--- src/rtl/pipeline_hazard_unit.sv ---
// pipeline_hazard_unit: five-stage pipeline stall, flush and forwarding control with a memory-wait timeout trap
module pipeline_hazard_unit #(
  parameter int MEM_TIMEOUT = 255
) (
  input  logic        clk,
  input  logic        reset,
  input  logic [4:0]  rs1D,
  input  logic [4:0]  rs2D,
  input  logic [4:0]  rs1E,
  input  logic [4:0]  rs2E,
  input  logic [4:0]  rdE,
  input  logic [4:0]  rdM,
  input  logic [4:0]  rdW,
  input  logic [1:0]  ResultSrcE,
  input  logic        RegWriteM,
  input  logic        RegWriteW,
  input  logic        PCSrcE,
  input  logic        memReqM,
  input  logic        memReadyM,
  output logic        enF,
  output logic        enD,
  output logic        enE,
  output logic        enM,
  output logic        enW,
  output logic        flushD,
  output logic        flushE,
  output logic        flushW,
  output logic [1:0]  ForwardAE,
  output logic [1:0]  ForwardBE,
  output logic        memTimeout,
  output logic [31:0] stallCycles
);
  typedef enum logic [1:0] {RUN, MEM_WAIT, ERROR} state_t;
  state_t state, state_n;
  logic [7:0] wait_cnt, wait_cnt_n;
  logic err, mem_stall, lw_stall, hold;
  always_comb begin
    ForwardAE = (RegWriteM && rdM != 5'd0 && rdM == rs1E) ? 2'b10 :
                (RegWriteW && rdW != 5'd0 && rdW == rs1E) ? 2'b01 : 2'b00;
    ForwardBE = (RegWriteM && rdM != 5'd0 && rdM == rs2E) ? 2'b10 :
                (RegWriteW && rdW != 5'd0 && rdW == rs2E) ? 2'b01 : 2'b00;
  end
  always_comb begin
    err       = state == ERROR;
    mem_stall = memReqM && !memReadyM && !err;
    lw_stall  = ResultSrcE == 2'b01 && rdE != 5'd0 && (rdE == rs1D || rdE == rs2D);
    hold      = err || mem_stall;
    // a taken branch squashes the ID instruction, so it overrides a load-use stall
    enF    = !hold && (PCSrcE || !lw_stall);
    enD    = !hold && (PCSrcE || !lw_stall);
    enE    = !hold;
    enM    = !hold;
    enW    = !err;
    flushD = !hold && PCSrcE;
    flushE = !hold && (PCSrcE || lw_stall);
    flushW = mem_stall;
  end
  always_comb begin
    state_n    = state;
    wait_cnt_n = wait_cnt;
    case (state)
      RUN: begin
        state_n    = mem_stall ? MEM_WAIT : RUN;
        wait_cnt_n = mem_stall ? 8'd1 : wait_cnt;
      end
      MEM_WAIT: begin
        if (memReadyM || !memReqM) begin
          state_n    = RUN;
          wait_cnt_n = 8'd0;
        end else if (wait_cnt == 8'(MEM_TIMEOUT)) begin
          state_n = ERROR;
        end else begin
          wait_cnt_n = wait_cnt + 8'd1;
        end
      end
      ERROR: state_n = ERROR;
      default: begin
        state_n    = RUN;
        wait_cnt_n = 8'd0;
      end
    endcase
  end
  always_ff @(posedge clk) begin
    if (reset) begin
      state       <= RUN;
      wait_cnt    <= 8'd0;
      memTimeout  <= 1'b0;
      stallCycles <= 32'd0;
    end else begin
      state    <= state_n;
      wait_cnt <= wait_cnt_n;
      if (state_n == ERROR)
        memTimeout <= 1'b1;
      if (!err && (mem_stall || lw_stall) && stallCycles != 32'hFFFF_FFFF)
        stallCycles <= stallCycles + 32'd1;
    end
  end
endmodule

--- config.mk ---
export PLATFORM = ihp-sg13g2
export DESIGN_NAME = pipeline_hazard_unit
export DESIGN_NICKNAME = d
export VERILOG_FILES = /design/src/rtl/pipeline_hazard_unit.sv
export SDC_FILE = /design/constraint.sdc
export NUM_CORES = 1
export LEC_CHECK = 0
export BUFFER_PORTS_ARGS = -buffer_cell sg13g2_buf_2
export CORE_ASPECT_RATIO = 0.8
export CORE_MARGIN = 20
export CORE_UTILIZATION = 40
export CTS_BUF_LIST = sg13g2_buf_8
export CTS_CLUSTER_DIAMETER = 50
export DETAILED_ROUTE_END_ITERATION = 16
export PLACE_DENSITY = 0.61
export SLEW_MARGIN = 20
export SYNTH_ARGS = -nofsm -noshare
export SYNTH_HDL_FRONTEND = slang
export SYNTH_SLANG_ARGS = --single-unit
--- constraint.sdc ---
create_clock -name clk -period 3.8 [get_ports clk]
set_clock_uncertainty 0.05 [all_clocks]
set_input_delay 0.19 -clock clk [delete_from_list [all_inputs] [get_ports clk]]
set_output_delay 0.19 -clock clk [all_outputs]
set_load 0.05 [all_outputs]
==> flow_summary.json, run 1 <==
{
  "cts_tree": "done",
  "grt_pass1_vias": 2940,
  "h-tree-depth": 3,
  "ant_nets": 0,
  "pwr_density_cell_nw_per_um2": 149.0,
  "start_util_pct": 42.62,
  "io_pins": 89,
  "synth.cell_area_sq_um": 5449,
  "hold_violations": 0,
  "cts_setup_buffers": 0,
  "ctsHoldBuffers": 0,
  "clkLatencyLatePin_ns": 0.18,
  "peakVddDrop_mv": 2.722,
  "cpMostUsedCell": "buf_1",
  "yosysSeqAreaShare_pct": 38.66,
  "num-nets-final": 551,
  "path_cells": "nand3_1, nor4_2, and4_1, buf_1, buf_1, nor4_1, mux2_1",
  "swShare_pct": 18.02,
  "worstMarginPinSlew_ns": 0.4199,
  "place.gp.congestion": 0.5730,
  "layout_min_cycle_time_ns": 1.766,
  "critPathTopFamily": "simple AND/OR/NAND/NOR gates",
  "wirelength_metal2_mm": 5.700,
  "fmax_ghz": 0.5664,
  "post_cts_resized": 0,
  "final_cell_area_sq_um": 6793,
  "grt_util_all_layers_pct": 6.413,
  "p_sw_uw": 182.3,
  "synth_ff_type": "dfrbpq_1",
  "period_share_pct": 46.46,
  "core_area_sq_um": 12780,
  "relSlewSlack_pct": 83.25,
  "outcome": "completed",
  "clock_power_share_pct": 29.7,
  "wl_metal4_um": 114,
  "setup_tns_ns": 0,
  "p_int_uw": 829.3,
  "drtIter0Drc": 140,
  "die_w_um": 170.5,
  "fin_cells": 510,
  "hpwl_mm": 9.240,
  "end_kind": "flip-flop",
  "pwr-share-comb_pct": 9.3,
  "fanout_violations": 0,
  "min_path_type": "primary input to flip-flop",
  "die_y_um": 144.4,
  "leakagePower_nw": 402.7,
  "grt_overflow_total": 0,
  "grt_pass1_wl_mm": 18.23,
  "drv_cap": 0,
  "antenna_found_initial": 0,
  "start_kind": "flip-flop",
  "critPathArrivalTime_ns": 1.77,
  "grt_max_degree": 9,
  "cts.path.max_buffers": 2,
  "ys_ff_latch": 43,
  "dieArea_sq_um": 24620,
  "via_count": 2815,
  "drc": 0,
  "dp_cells": 496,
  "ys_warn_count": 1,
  "cts_made_buffers": 9,
  "max_stage_delay_ns": 0.29,
  "final_max_slew_viol_count": 0,
  "io_buffers": 88,
  "viasPerCell": 5.520,
  "clock_sinks": 43,
  "tap_cells": 0,
  "cp_slowest_cell": "nor4_2",
  "fp-row-count": 26,
  "clkTransAtPathRegs_ns": 0.03,
  "wl_per_cell_um": 22.30,
  "area_growth_pct": 24.68,
  "fill_cells": 744,
  "critPathMaxFanout": 8,
  "dr.pass1.iters": 4,
  "synth_area_per_cell_sq_um": 14.93,
  "postPlaceCellArea_sq_um": 6554,
  "n_antenna_cell": 0,
  "root_buffer": "buf_8",
  "drive_gt1_share_pct": 19.41,
  "rsz0062_at_grt": "no",
  "critPathRequiredTime_ns": 3.81,
  "synth.distinct_cells": 30,
  "metal3_length_mm": 5.560,
  "synthCells": 365,
  "path_class": "flip-flop to flip-flop",
  "crit_buf_inv": 2,
  "wirelength_mm": 11.38,
  "pwr-share-seq_pct": 61.0,
  "setup_viol_count_final": 0
}
[cell usage in the layout (no fill, tap or decap), types with 2 or more instances in the layout]
cell type and count:
a22oi_1 3, nor4_1 32, a21o_1 2, inv_1 21, o21ai_1 9, a221oi_1 3, nand4_1 8, and2_1 5
nand3b_1 4, or3_1 2, and4_1 3, or4_1 6, xor2_1 24, nor3_1 11, xnor2_1 6, and3_1 4
nand3_1 19, buf_2 88, nand2_1 16, nor2_1 48, buf_1 23, dfrbpq_1 43, buf_8 9, tiehi 43
a21oi_1 15, nand2b_1 2, nor2b_1 29, mux2_1 29
[final cells by class]
type	count	area, sq um	share of cell area [%]
clock buffers	9	212.3	3.125
multi-input cells	283	3083	45.38
repair buffers	111	965.3	14.21
flip-flops and latches	43	2107	31.01
tie cells	43	312.1	4.594
clock inverters	5	27.22	0.4006
inverters	16	87.09	1.282
[Yosys cell counts, types with 4 or more instances]
| library cell | n | area, sq um |
|---|---|---|
| nor2b_1 | 29 | 263.1 |
| nand4_1 | 8 | 87.09 |
| and3_1 | 4 | 50.80 |
| o21ai_1 | 9 | 81.65 |
| and2_1 | 5 | 45.36 |
| mux2_1 | 29 | 526.2 |
| a21oi_1 | 15 | 136.1 |
| nand2_1 | 16 | 116.1 |
| buf_1 | 19 | 137.9 |
| or4_1 | 6 | 87.09 |
| nor3_1 | 11 | 99.79 |
| nor2_1 | 48 | 348.4 |
| nor4_1 | 32 | 348.4 |
| xnor2_1 | 6 | 87.09 |
| xor2_1 | 24 | 348.4 |
| dfrbpq_1 | 43 | 2107 |
| nand3_1 | 19 | 172.4 |
| inv_1 | 16 | 87.09 |
| nand3b_1 | 4 | 50.80 |
[routing by layer]
metal	up-vias	global-route usage [%]	part of all wire [%]
Metal5	-	0	0
Metal4	0	0	1.0
Metal3	26	11.41	49
Metal2	1228	14.51	50
Metal1	1561	-	-
[worst paths after layout]
check                                    start  cells after the start               to  slack (ns)
worst min-delay path                     reset                      3  stallCycles[31]        0.17
worst max-delay path            stallCycles[1]                      7  stallCycles[16]        2.03
worst min register to register      memTimeout                      2       memTimeout        0.24
worst max register to register  stallCycles[1]                      7  stallCycles[16]        2.03
[kinds of logic (layout without fill, tap and decap cells)]
group                  count (synthesis)  after routing  share of synthesized area, %
AO/OA/AOI/OAI                         33             33                         6.125
XOR/XNOR                              30             30                         7.992
buffers and inverters                 38            141                         4.629
flip-flops                            43             43                         38.66
multiplexers                          29             29                         9.657
other                                  1             43                        0.1332
AND/OR/NAND/NOR                      191            191                         32.80
[sequential cells by signal (all words and copies together) (netlist names)]
| register | cells |
|---|---|
| memTimeout | 1 |
| state | 2 |
| wait_cnt | 8 |
| stallCycles | 32 |
[metrics by stage]
| step | hold WS (ns) | total power, mW | worst slack (ns) | util, % |
|---|---|---|---|---|
| 2_1_floorplan | 0.2255 | 0.6795 | 1.981 | - |
| 3_3_place_gp | 0.2344 | 0.7143 | 1.985 | 51.26 |
| 3_5_place_dp | 0.2396 | 0.7163 | 1.950 | 51.26 |
| 4_1_cts | 0.1670 | 1.020 | 2.042 | 53.14 |
| 5_1_grt | 0.1797 | 1.048 | 1.881 | 53.14 |
| 6_report | 0.1749 | 1.012 | 2.034 | 53.14 |
[power groups by stage]
stage                     clock network (mW)  logic (mW)  registers (mW)
after floorplan                            0      0.0555           0.624
after global placement                     0      0.0915           0.623
after detailed placement                   0      0.0934           0.623
after CTS                              0.310      0.0936           0.617
after global routing                   0.327       0.104           0.617
final                                  0.301      0.0939           0.617
[worst reg2reg max path, delay by kind of cell (launching register included)]
| family | cells | stage delay [ns] |
|---|---|---|
| and+or+nand+nor | 4 | 0.88 |
| buffers and inverters | 2 | 0.34 |
| DFF | 1 | 0.24 |
| muxes | 1 | 0.14 |
Note: power is estimated with default switching activity, not from simulation.
==> run 2, diff against run 1 <==
ABC_AREA = 1   (was unset)
PLACE_DENSITY = 0.64   (was 0.61)
clock period = 1.6 ns   (was 3.8 ns; I/O delays follow)
==> flow_summary.json, run 2 <==
{
  "synth_ff_type": "dfrbpq_1",
  "tap_cells": 0,
  "cts_tree": "done",
  "hp-start": "reset",
  "dr.pass1.iters": 4,
  "fill_cells": 667,
  "peakVddDrop_mv": 4.692,
  "place.gp.congestion": 0.4856,
  "drtIter0Drc": 141,
  "relSlewSlack_pct": 90.65,
  "wl_per_cell_um": 20.15,
  "grt_pass1_wl_mm": 18.72,
  "top_regs": "stallCycles (32), wait_cnt (8), state (2)",
  "setup_ws_ns": -0.7354,
  "finalHoldWorstSlack_ns": 0.1784,
  "path_class": "flip-flop to flip-flop",
  "start_kind": "flip-flop",
  "layout_min_cycle_time_ns": 2.335,
  "ys_ff_latch": 43,
  "drive_gt1_share_pct": 26.12,
  "rsz0062_at_grt": "yes",
  "fp-row-count": 25,
  "antenna_found_initial": 0,
  "min_path_type": "primary input to flip-flop",
  "yosysTopAreaCell": "dfrbpq_1",
  "final_cell_area_sq_um": 7261,
  "drv_cap": 0,
  "viasPerCell": 4.900,
  "yosysSeqAreaShare_pct": 42.36,
  "postPlaceCellArea_sq_um": 6436,
  "final_common_cell": "buf_1",
  "synthCells": 355,
  "period_share_pct": 146.0,
  "die_w_um": 164.7,
  "wirelength_mm": 12.11,
  "h-tree-depth": 3,
  "synth_area_per_cell_sq_um": 14.01,
  "critPathArrivalTime_ns": 2.33,
  "pwr_density_cell_nw_per_um2": 337.4,
  "core_area_sq_um": 11750,
  "area_growth_pct": 46.01,
  "grt_max_degree": 9,
  "setup_viol_count_final": 32,
  "reg2reg_from": "stallCycles[0]",
  "end_kind": "flip-flop",
  "synth.most_common_cell": "a21oi_1",
  "crit_start": "stallCycles[0]",
  "cts_made_buffers": 9,
  "worstMarginPinSlew_ns": 0.2344,
  "final_util_pct": 61.81,
  "violations": "negative setup slack",
  "synth.cells.most_frequent": "47 x a21oi_1, 43 x dfrbpq_1, 43 x nand2_1, 42 x inv_1, 35 x nor2_1",
  "start_util_pct": 42.33,
  "ys_warn_count": 1,
  "drc": 0,
  "ant_nets": 0,
  "grt_util_all_layers_pct": 7.055,
  "num-nets-final": 642,
  "die_y_um": 139.7,
  "synth.cell_area_sq_um": 4973,
  "synth_top_cell_area_share_pct": 42.36,
  "leakagePower_nw": 312.6,
  "critPathMaxFanout": 7,
  "hold_violations": 0,
  "io_pins": 89,
  "fmax_ghz": 0.4282,
  "regMostFlops": "stallCycles",
  "n_antenna_cell": 0,
  "io_buffers": 88,
  "root_buffer": "buf_8",
  "ys_top_cells_by_area": "dfrbpq_1 42%, a21oi_1 8.6%, nand2_1 6.3%",
  "final_max_slew_viol_count": 0,
  "dieArea_sq_um": 23010,
  "clkLatencyLatePin_ns": 0.17,
  "fanout_violations": 0,
  "cts.path.max_buffers": 2,
  "final_cell_mix": "101 x buf_1, 92 x buf_2, 44 x inv_1, 43 x tiehi, 42 x a21oi_1",
  "grt_overflow_total": 0,
  "largest_reg_flops": 32,
  "hpwl_mm": 9.376,
  "clkTransAtPathRegs_ns": 0.03,
  "grt_pass1_vias": 3050,
  "via_count": 2945,
  "clock_sinks": 43,
  "critPathRequiredTime_ns": 1.60,
  "ctsHoldBuffers": 0,
  "outcome": "finished, violations left",
  "synth.distinct_cells": 29
}
[run 2: critical path, cell delays in order, from the launching register on]
cell and delay [ns]:
dfrbpq_2 0.19, nand2_2 0.06, nor3_2 0.10, nand4_1 0.12
buf_2 0.11, nor3_2 0.08, nand4_1 0.16, nor3_2 0.12
nand4_1 0.18, nor3_2 0.13, nand4_1 0.19, nor3_2 0.19
buf_2 0.13, a21oi_2 0.10, buf_4 0.13, a21oi_1 0.07
nor2b_1 0.11
[run 2: where the power goes]
part | total (mW) | internal (mW) | switching [mW]
clock network | 0.705 | 0.422 | 0.282
logic | 0.268 | 0.112 | 0.156
registers | 1.48 | 1.47 | 0.00514
total | 2.45 | 2.01 | 0.443
[run 2: final cells by class]
cell class / count / area, sq um / area share, %
Multi-Input combinational cell: 257 / 2625 / 36.16
Tie cell: 43 / 312.1 / 4.298
Inverter: 43 / 241.3 / 3.323
Clock buffer: 9 / 212.3 / 2.924
Timing Repair Buffer: 201 / 1729 / 23.81
Sequential cell: 43 / 2114 / 29.11
Clock inverter: 5 / 27.22 / 0.3748
[run 2: logic make-up (layout without fill, tap and decap cells)]
family | count (synthesis) | in the layout | share of synthesized area [%]
buffers and inverters | 54 | 258 | 7.443
flip-flops | 43 | 43 | 42.36
other | 1 | 43 | 0.1459
AND/OR/NAND/NOR | 156 | 156 | 27.62
XOR/XNOR | 34 | 34 | 9.923
AO/OA/AOI/OAI | 67 | 67 | 12.51
[run 2: worst paths after layout]
check	slack, ns	to	cells after the start
hold / removal	0.18	stallCycles[6]	4
setup reg to reg	-0.74	stallCycles[22]	16
hold reg to reg	0.25	wait_cnt[3]	2
setup / recovery	-0.74	stallCycles[22]	16
[run 2: per-stage QoR]
step / setup WS [ns] / setup TNS, ns / power, mW / std cells
detailed placement: -0.6669 / -19.67 / 1.744 / 529
CTS: -0.6368 / -18.85 / 2.459 / 591
floorplan: -0.7424 / -22.50 / 1.645 / 397
global placement: -0.5125 / -15.06 / 1.740 / 529
finish: -0.7354 / -22.09 / 2.450 / 601
global route: -0.9335 / -27.85 / 2.534 / 601
[run 2: routing by layer]
layer | wire (um) | track usage, % | share of wire, % | vias to the layer above
Metal1 | - | - | - | 1637
Metal2 | 6645 | 17.26 | 55 | 1259
Metal3 | 5192 | 11.45 | 43 | 49
Metal4 | 270 | 0.1176 | 2.2 | 0
Metal5 | 0 | 0 | 0 | -
[run 2: timing repair]
action,4_1_cts,5_1_grt
pin swaps,7,8
setup buffers,48,13
resized for setup,8,24
endpoints found under the setup margin,32,39
